--- config.mk ---
export PLATFORM = asap7
export DESIGN_NAME = peak_envelope_12bit
export DESIGN_NICKNAME = d
export VERILOG_FILES = /design/src/rtl/peak_env_pkg.sv /design/src/rtl/peak_window_acc.sv /design/src/rtl/peak_envelope_12bit.sv
export SDC_FILE = /design/constraint.sdc
export NUM_CORES = 1
export LEC_CHECK = 0
export BUFFER_PORTS_ARGS = -buffer_cell BUFx2_ASAP7_75t_R
export CAP_MARGIN = 30
export CORE_ASPECT_RATIO = 0.75
export CORE_MARGIN = 0.5
export CORE_UTILIZATION = 59
export CORNER = BC
export DETAILED_ROUTE_END_ITERATION = 10
export GPL_TIMING_DRIVEN = 0
export PLACE_DENSITY_LB_ADDON = 0.2
export SETUP_SLACK_MARGIN = 15.0
export SKIP_CTS_REPAIR_TIMING = 1
export SLEW_MARGIN = 20
export SYNTH_ARGS = -nofsm -noshare
export SYNTH_HDL_FRONTEND = slang
export SYNTH_SLANG_ARGS = --single-unit
export TNS_END_PERCENT = 50
--- constraint.sdc ---
# times in ps, capacitances in fF
create_clock -name clock -period 400 [get_ports clock]
set_clock_uncertainty 15 [all_clocks]
set_input_delay 60 -clock clock [delete_from_list [all_inputs] [get_ports clock]]
set_output_delay 60 -clock clock [all_outputs]
set_load 2 [all_outputs]
--- src/rtl/peak_env_pkg.sv ---
// peak_env_pkg: shared widths, FSM encoding and saturating magnitude for peak_envelope_12bit.
package peak_env_pkg;
  localparam int SAMPLE_W = 12;
  localparam int MAG_W = 11;
  typedef enum logic {ST_IDLE = 1'b0, ST_BUSY = 1'b1} state_t;
  function automatic logic [MAG_W-1:0] abs_sat12(input logic signed [SAMPLE_W-1:0] v);
    logic [SAMPLE_W-1:0] n;
    n = v[SAMPLE_W-1] ? (~v + 1'b1) : v;
    return n[SAMPLE_W-1] ? {MAG_W{1'b1}} : n[MAG_W-1:0];
  endfunction
endpackage

--- src/rtl/peak_window_acc.sv ---
// peak_window_acc: per-window sample counter and max-magnitude accumulator; PEAK_DECAY_EN seeds the next window with a released peak.
module peak_window_acc
  import peak_env_pkg::*;
#(
  parameter int WINDOW = 64,
  parameter int CNT_W = 16,
  parameter int DECAY_SHIFT = 3
) (
  input  logic                       clock,
  input  logic                       reset,
  input  logic                       ready,
  input  logic signed [SAMPLE_W-1:0] x,
  output logic                       close,
  output logic [MAG_W-1:0]           peak
);
`ifdef PEAK_DECAY_EN
  localparam bit DECAY_EN = 1'b1;
`else
  localparam bit DECAY_EN = 1'b0;
`endif
  logic [CNT_W-1:0] r_count;
  logic [MAG_W-1:0] r_acc;
  logic [MAG_W-1:0] w_mag;
  logic [MAG_W-1:0] w_release;
  assign w_mag = abs_sat12(x);
  assign peak = (w_mag > r_acc) ? w_mag : r_acc;
  assign close = ready && (r_count == CNT_W'(WINDOW - 1));
  assign w_release = DECAY_EN ? peak - (peak >> DECAY_SHIFT) : '0;
  always_ff @(posedge clock or posedge reset) begin
    if (reset) begin
      r_count <= '0;
      r_acc <= '0;
    end else if (close) begin
      r_count <= '0;
      r_acc <= w_release;
    end else if (ready) begin
      r_count <= r_count + 1'b1;
      r_acc <= peak;
    end
  end
endmodule

--- src/rtl/peak_envelope_12bit.sv ---
// peak_envelope_12bit: windowed peak detector feeding a dB converter over a start/done handshake.
// Build with PEAK_DECAY_EN for peak-hold with release between windows.
module peak_envelope_12bit
  import peak_env_pkg::*;
#(
  parameter int WINDOW = 64,
  parameter int CNT_W = 16,
  parameter int DECAY_SHIFT = 3
) (
  input  logic                       clock,
  input  logic                       reset,
  input  logic                       ready,
  input  logic signed [SAMPLE_W-1:0] x,
  output logic                       db_start,
  output logic signed [SAMPLE_W-1:0] db_value,
  input  logic                       db_done,
  output logic [MAG_W-1:0]           peak_out,
  output logic                       window_tick,
  output logic                       overrun
);
  logic                       w_close;
  logic [MAG_W-1:0]           w_peak;
  logic [MAG_W-1:0]           r_pend;
  logic                       r_pending_valid;
  logic                       w_consume;
  state_t                     r_state;
  state_t                     w_state_nxt;
  logic                       r_db_start;
  logic                       w_start_nxt;
  logic signed [SAMPLE_W-1:0] r_db_value;
  logic signed [SAMPLE_W-1:0] w_value_nxt;
  logic [MAG_W-1:0]           r_peak_out;
  logic                       r_window_tick;
  logic                       r_overrun;
  peak_window_acc #(.WINDOW(WINDOW), .CNT_W(CNT_W), .DECAY_SHIFT(DECAY_SHIFT)) u_acc (
    .clock(clock),
    .reset(reset),
    .ready(ready),
    .x(x),
    .close(w_close),
    .peak(w_peak)
  );
  assign w_consume = (r_state == ST_IDLE) && r_pending_valid;
  always_comb begin
    w_state_nxt = r_state;
    w_start_nxt = w_consume;
    w_value_nxt = w_consume ? {1'b0, r_pend} : r_db_value;
    if (w_consume) w_state_nxt = ST_BUSY;
    else if (r_state == ST_BUSY && db_done) w_state_nxt = ST_IDLE;
  end
  always_ff @(posedge clock or posedge reset) begin
    if (reset) begin
      r_state <= ST_IDLE;
      r_db_start <= 1'b0;
      r_db_value <= '0;
    end else begin
      r_state <= w_state_nxt;
      r_db_start <= w_start_nxt;
      r_db_value <= w_value_nxt;
    end
  end
  // A close on the consume edge refills pend after the FSM has latched the old value.
  always_ff @(posedge clock or posedge reset) begin
    if (reset) begin
      r_pend <= '0;
      r_pending_valid <= 1'b0;
      r_peak_out <= '0;
      r_window_tick <= 1'b0;
      r_overrun <= 1'b0;
    end else begin
      r_window_tick <= w_close;
      if (w_close) begin
        r_pend <= w_peak;
        r_pending_valid <= 1'b1;
        r_peak_out <= w_peak;
        if (r_pending_valid && !w_consume) r_overrun <= 1'b1;
      end else if (w_consume) begin
        r_pending_valid <= 1'b0;
      end
    end
  end
  assign db_start = r_db_start;
  assign db_value = r_db_value;
  assign peak_out = r_peak_out;
  assign window_tick = r_window_tick;
  assign overrun = r_overrun;
endmodule

==> flow_summary.ini, run 1 <==
[grt]
grt_max_degree = 55
use_m4 = 0.0251
grt_pass1_wl_um = 1230
track_usage = 0.0976
grt_pass1_vias = 2821
overflow = 0
use_m3 = 0.195
busiest_layer = M2
use_m2 = 0.240

[synthesis]
ys.flop_type = DFFASRHQNx1
synthArstFlopShare = 1.00
yosysWarnings = 1
yosysSeqAreaShare = 0.456
ys_ff_latch = 54
syn_area_per_cell_um2 = 0.144
syn_inst = 311
synth_area_um2 = 44.9
synth_cell_types = 34

[timing]
finalHoldViolCount = 0
setup_tns_ps = 0
relSlewSlack = 0.483
slew_violations = 0
fin_crit_sh = 0.885
fin_crit_ps = 354
worstMarginPinSlew_ps = 165
grt_setup_unrepaired = no
setup_violations = 0
fmax_mhz = 2830

[floorplanning]
initial_core_util = 0.617
pin_count = 42
die_area_um2 = 94.8
dieWidth_um = 11.1
rows = 27
core_um2 = 72.8
die_h_um = 8.56

[power]
max-vdd-ir-drop_mv = 3.13
leakagePower_nw = 27.9
power.density_nw_per_um2 = 11200
total_power_mw = 0.589

[finish]
drive_gt1_frac = 0.313
final_cell_mix = 54 x DFFASRHQNx1, 54 x TIEHIx1, 53 x BUFx2, 48 x INVx1, 27 x AO21x1
n_antenna_cell = 0
nets = 427
fillers = 387
area_growth_pct = 17.3

[detailed_routing]
wl_um = 724
dr.first_iter.drc_count = 93
drtPass1Iterations = 2
wl_per_cell_um = 1.55
ant_nets = 0
vias = 3036
routed_via_density = 6.52
drc = 0

[worst_setup_path]
path_cells = BUFx2, OR4x2, NOR2x1, NAND2x1, NAND2x1, XNOR2x2, OA211x2, OR4x1, OA211x2, BUFx6f, OAI21x1, AO32x1
cp_max_fo = 10
startpoint_type = input port
slowest_stage = OR4x2
critPathTopFamily = simple AND/OR/NAND/NOR gates
critPathMaxStageDelay_ps = 39
cp_num_buf_inv = 2
crit_required_ps = 414
crit_arrival_ps = 368
crit_path_end_kind = flop
path_class = input port to flop

[status]
outcome = finished, final reports clean

[clocking]
cts_tree = done
clkLatencyLatePin_ps = 44
clock-root-buffer = BUFx2
cts.clk_slew.worst_paths_ps = 36
numClockSinks = 54
cts_htree_levels = 2
numCtsBuffers = 5
cts_max_path_buffers = 2

[place]
portBuffers = 40
place_congestion = 0.533
dp_hpwl_um = 576

[min_path]
hp-class = input port to flop

[run]
drv_cap = 0
## synth_stat cells, drive strengths merged, types with 6 or more instances
master,number,area [um^2]
OA21,18,1.84
XOR2,10,1.60
XNOR2,11,1.78
OAI22,7,1.02
AND2,8,0.700
OAI21,8,0.933
AO21,27,2.36
OR3,12,1.06
DFFASRHQN,54,20.5
OR2,7,0.612
INV,49,2.14
OR4,7,0.729
NOR2,20,1.75
NAND2,15,1.31
AND3,6,0.525
BUF,10,0.816
AO32,11,1.28
## where the power goes
group / total (mW) / internal, mW / switching, mW
registers: 0.257 / 0.215 / 0.0420
clock network: 0.0999 / 0.0328 / 0.0671
logic: 0.232 / 0.118 / 0.115
## per-stage QoR
stage | hold WS [ps] | util | std cells | setup slack [ps] | area, um^2
final | 17.1 | 0.724 | 466 | 46.1 | 52.7
after global routing | 15.6 | 0.724 | 466 | 38.4 | 52.7
after CTS | 17.1 | 0.724 | 466 | 47.1 | 52.7
after detailed placement | 23.8 | 0.711 | 458 | 3.08 | 51.8
after global placement | 23.5 | 0.711 | 458 | 5.50 | 51.7
after floorplan | 22.3 | - | 364 | 41.4 | 47.3
## cells by family (layout without fill, tap and decap cells)
family | Yosys count | after routing | synth area share
AOI/OAI and AO/OA | 89 | 89 | 0.223
and+or+nand+nor | 82 | 82 | 0.166
buffers and inverters | 59 | 107 | 0.0659
adders and majority gates | 4 | 4 | 0.0117
other | 2 | 55 | 0.00195
DFF | 54 | 54 | 0.456
xor gates and xnor gates | 21 | 21 | 0.0753
## sequential cells by signal, summed over array words and instances, names as in the netlist
register and count:
db_start 1, db_value 11, overrun 1, peak_out 11, r_pending_valid 1, r_state 1, u_acc.r_acc 11, u_acc.r_count 16
window_tick 1
## per-layer routing
layer / wire length, um / vias to the layer above / part of all wire
M1: - / 1197 / -
M2: 281 / 1649 / 0.39
M3: 355 / 174 / 0.49
M4: 78 / 16 / 0.11
M5: 8 / 0 / 0.011
M6: 0 / 0 / 0
M7: 0 / - / 0
## worst min-delay path, delay by kind of cell
kind,cells,cell delay (ps)
AOI/OAI and AO/OA,1,16
buffers and inverters,2,15
## final timing paths
| kind | from | to | slack [ps] | depth (start not counted) |
|---|---|---|---|---|
| min in group asynchronous | reset | u_acc.r_count[11]$_DFFE_PP0P_ | 37 | 2 |
| hold / removal | db_done | r_state$_DFFE_PP0P_ | 17 | 3 |
| setup reg to reg | u_acc.r_count[0]$_DFFE_PP0P_ | u_acc.r_count[15]$_DFFE_PP0P_ | 104 | 8 |
| setup / recovery | x[3] | u_acc.r_acc[9]$_DFFE_PP0P_ | 46 | 12 |
| max in group asynchronous | reset | u_acc.r_acc[7]$_DFFE_PP0P_ | 303 | 2 |
| hold reg to reg | peak_out[4]$_DFFE_PP0P_ | peak_out[4]$_DFFE_PP0P_ | 24 | 1 |
## area by class of cell
| cell class | count | area [um^2] | area share |
|---|---|---|---|
| Multi-Input combinational cell | 196 | 21.4 | 0.406 |
| Sequential cell | 54 | 20.5 | 0.388 |
| Timing Repair Buffer | 40 | 2.92 | 0.0553 |
| Tie cell | 55 | 2.41 | 0.0457 |
| Inverter | 49 | 2.16 | 0.0410 |
| Tap cell | 54 | 1.57 | 0.0299 |
| Buffer | 10 | 0.816 | 0.0155 |
| Clock buffer | 6 | 0.539 | 0.0102 |
| Clock inverter | 2 | 0.394 | 0.00747 |
No activity file was read; power rests on OpenSTA's default activity.
==> run 2, diff against run 1 <==
- CORE_UTILIZATION: 59 -> 63
- clock period: 400 -> 450 ps (I/O delays scaled with it)
==> flow_summary.ini, run 2 (synthesis gave the netlist of run 1 again) <==
[clocking]
cts_htree_levels = 2
cts_max_path_buffers = 2
numClockSinks = 54
cts_tree = done
numCtsBuffers = 5
clock-root-buffer = BUFx2
cts.clk_slew.worst_paths_ps = 35
clkLatencyLatePin_ps = 43

[timing]
fmax_mhz = 2740
grt_setup_unrepaired = no
setup_violations = 0
finalHoldViolCount = 0
setup_tns_ps = 0
worstMarginPinSlew_ps = 75.6
fin_crit_ps = 365
slew_violations = 0
fin_crit_sh = 0.811
relSlewSlack = 0.764

[grt]
use_m3 = 0.210
track_usage = 0.107
grt_pass1_wl_um = 1220
use_m4 = 0.0260
grt_max_degree = 35
use_m2 = 0.267
busiest_layer = M2
grt_pass1_vias = 2843
overflow = 0

[floorplanning]
die_area_um2 = 89.4
dieWidth_um = 10.8
pin_count = 42
rows = 26
core_um2 = 67.9
initial_core_util = 0.662
die_h_um = 8.31

[worst_setup_path]
crit_path_start = x[3]
cp_max_fo = 10
crit_arrival_ps = 378
path_class = input port to flop
startpoint_type = input port
r2r_cells = 8
crit_required_ps = 463
rr_startpoint = u_acc.r_count[0]$_DFFE_PP0P_
crit_path_end_kind = flop

[run]
drv_cap = 0

[place]
portBuffers = 40
dp_hpwl_um = 586
place_congestion = 0.546

[status]
outcome = finished, final reports clean

[detailed_routing]
routed_via_density = 6.64
wl_um = 718
dr.first_iter.drc_count = 91
drtPass1Iterations = 4
wl_per_cell_um = 1.55
vias = 3082
drc = 0
ant_nets = 0

[power]
power.density_nw_per_um2 = 9940
total_power_mw = 0.524
max-vdd-ir-drop_mv = 3.55
leakagePower_nw = 28.3

[finish]
seqCellArea_um2 = 20.5
registers.top_by_ff_count = u_acc.r_count
final_cell_mix = 54 x DFFASRHQNx1, 54 x TIEHIx1, 53 x BUFx2, 48 x INVx1, 27 x AO21x1
fillers = 341
multi_input_area_um2 = 21.4
drive_gt1_frac = 0.313
largest_reg_flops = 16
nets = 428
area_growth_pct = 17.3
n_antenna_cell = 0

[min_path]
hp-class = input port to asynchronous set/reset pin
run 2: cell count changes in the layout (fill, tap and decap cells not counted), sizes merged:
| cell | change |
|---|---|
| BUF | +1 |
| CKINVDC | -1 |
run 2: per-layer routing:
metal | wire length [um] | vias up
M7 | 0 | -
M6 | 0 | 0
M5 | 11 | 0
M4 | 94 | 18
M3 | 351 | 218
M2 | 261 | 1649
M1 | - | 1197
run 2: area by class of cell:
class,instances,area share
buffer,10,0.0155
clock buffer,6,0.0113
multi-input combinational,196,0.406
tap,52,0.0288
clock inverter,1,0.00194
inverter,49,0.0409
sequential,54,0.388
tie,55,0.0456
timing repair buffer,41,0.0614
run 2: critical path, cell delays in order:
cell and delay (ps):
BUFx2 16, OR4x2 40, NOR2x1 19, NAND2x1 23, NAND2x1 28, XNOR2x2 31, OA211x2 26, OR4x1 24
OA211x2 31, BUFx6f 18, OAI21x1 24, AO32x1 27
run 2: final timing paths:
check	endpoint	slack [ps]
setup reg to reg	u_acc.r_count[15]$_DFFE_PP0P_	154
min in group clock	peak_out[5]$_DFFE_PP0P_	24
hold / removal	u_acc.r_count[7]$_DFFE_PP0P_	16
max in group asynchronous	db_value[0]$_DFFE_PP0P_	344
setup / recovery	u_acc.r_acc[1]$_DFFE_PP0P_	85
hold reg to reg	peak_out[5]$_DFFE_PP0P_	24
run 2: per-stage QoR:
stage               worst slack, ps  cell area [um^2]  utilization  cells  hold WS (ps)
finish                         84.9              52.7        0.777    464          16.1
global route                   78.6              52.7        0.777    464          15.3
CTS                            88.1              52.7        0.777    464          17.8
detailed placement             45.3              52.0        0.767    457          23.9
global placement               48.3              51.7        0.762    456          23.4
floorplan                      83.9              47.3            -    364          22.3
run 2: power by group:
part / leakage, nW / total [mW] / internal [mW] / switching [mW]
Sequential: 6.04 / 0.228 / 0.191 / 0.0368
Combinational: 21.7 / 0.208 / 0.106 / 0.102
Clock: 0.527 / 0.0885 / 0.0325 / 0.0560
Total: 28.3 / 0.524 / 0.329 / 0.195
==> run 3, diff against run 2 <==
- CORE_UTILIZATION: 63 -> 53
- clock period: 450 -> 300 ps (I/O delays scaled with it)
==> flow_summary.ini, run 3 (synthesis gave the netlist of run 1 again) <==
[status]
outcome = complete, but fails checks
violations = setup timing

[power]
leakagePower_nw = 31.0
clkPwrFrac = 0.163
max-vdd-ir-drop_mv = 4.62
power.density_nw_per_um2 = 14500
p_seq_frac = 0.424
combPwrFrac = 0.413
power_switching_mw = 0.299
total_power_mw = 0.807
internal-power_mw = 0.508
sw_frac_of_total = 0.371

[floorplanning]
pin_count = 42
die_area_um2 = 104
die_h_um = 8.97
dieWidth_um = 11.6
rows = 29
core_um2 = 82.9
initial_core_util = 0.542

[clocking]
numCtsBuffers = 5
cts.clk_slew.worst_paths_ps = 32
numClockSinks = 54
cts_tree = done
cts_max_path_buffers = 2
clock-root-buffer = BUFx2
cts_htree_levels = 2
clkLatencyLatePin_ps = 43

[run]
drv_cap = 0

[detailed_routing]
routed_via_density = 6.60
drtPass1Iterations = 4
dr.first_iter.drc_count = 67
ant_nets = 0
vias = 3213
wl_per_cell_um = 1.54
wl_um = 749
drc = 0

[worst_setup_path]
crit_required_ps = 312
crit_arrival_ps = 323
cp_max_fo = 6
crit_path_end_kind = flop
path_class = input port to flop
startpoint_type = input port
reg2reg_slack_ps = 14

[timing]
grt_setup_unrepaired = yes
fin_crit_sh = 1.04
worst_slack_ps = -10.6
setup_tns_ps = -99.7
fin_crit_ps = 311
holdWs_ps = 1.87
fmax_mhz = 3220
relSlewSlack = 0.711
finalHoldViolCount = 0
setup_violations = 18
slew_violations = 0
worstMarginPinSlew_ps = 92.4

[grt]
use_m3 = 0.163
grt_pass1_vias = 2731
grt_max_degree = 30
busiest_layer = M2
use_m2 = 0.225
use_m4 = 0.0208
track_usage = 0.0875
overflow = 0
grt_pass1_wl_um = 1190

[place]
portBuffers = 40
dpl.cell_count = 463
dp_hpwl_um = 563
place_congestion = 0.543

[min_path]
hp-class = input port to asynchronous set/reset pin

[finish]
area_growth_pct = 23.6
n_antenna_cell = 0
registers.top_by_ff_count = u_acc.r_count
utilization = 0.670
final_cell_mix = 54 x DFFASRHQNx1, 54 x TIEHIx1, 47 x INVx1, 43 x BUFx2, 27 x AO21x1
drive_gt1_frac = 0.357
largest_reg_flops = 16
stdcell_count = 487
nets = 445
## run 3: changes by cell type in the layout (fill, tap and decap cells not counted), moves of 2 or more
cell     change
BUFx6f       +4
BUFx3       +17
BUFx2       -10
NOR2x2       +2
OR3x2        +3
NAND2x1      -2
OR3x1        -3
BUFx4f       +3
NAND2x2      +2
BUFx12f      +2
NOR2x1       -2
## run 3: metal layers
metal	vias to the layer above	routed length [um]	part of all wire
M6	0	0	0
M3	188	346	0.46
M1	1234	-	-
M2	1775	313	0.42
M5	0	13	0.017
M7	-	0	0
M4	16	76	0.10
## run 3: final timing paths
kind	to	startpoint	depth (start not counted)
worst min-delay path	u_acc.r_count[8]$_DFFE_PP0P_	reset	2
min in group clock	u_acc.r_count[0]$_DFFE_PP0P_	ready	2
worst min register to register	peak_out[5]$_DFFE_PP0P_	peak_out[5]$_DFFE_PP0P_	1
worst max register to register	peak_out[2]$_DFFE_PP0P_	u_acc.r_count[0]$_DFFE_PP0P_	8
worst max-delay path	u_acc.r_acc[7]$_DFFE_PP0P_	x[10]	12
max in group asynchronous	db_value[8]$_DFFE_PP0P_	reset	3
## run 3: power by group through the flow
stage	registers (mW)	clock network, mW	logic (mW)
after global placement	0.348	0	0.306
final	0.342	0.132	0.333
after CTS	0.342	0.135	0.311
after detailed placement	0.349	0	0.310
after floorplan	0.343	0	0.278
after global routing	0.345	0.141	0.346
## run 3: through the flow
step	area, um^2	setup WS (ps)
6_report	55.5	-10.6
3_3_place_gp	51.9	-69.6
5_1_grt	55.5	-11.1
2_1_floorplan	47.3	-34.6
3_5_place_dp	52.3	-71.4
4_1_cts	53.0	-28.0
## run 3: cell type report
class	instances	area, um^2
buffer	10	0.831
clock buffer	6	0.598
clock inverter	1	0.102
fill	427	27.4
inverter	49	2.17
multi-input combinational	197	21.8
sequential	54	20.5
tap	58	1.69
tie	55	2.41
timing repair buffer	57	5.44
## run 3: critical path, cell delays in order
cell	delay [ps]
BUFx4f	11
OR4x1	36
OR2x2	24
OAI22x1	19
XNOR2x2	29
AND4x1	14
OA211x2	26
OR4x1	25
OA211x2	34
BUFx6f	18
OAI21x1	16
AO32x1	24
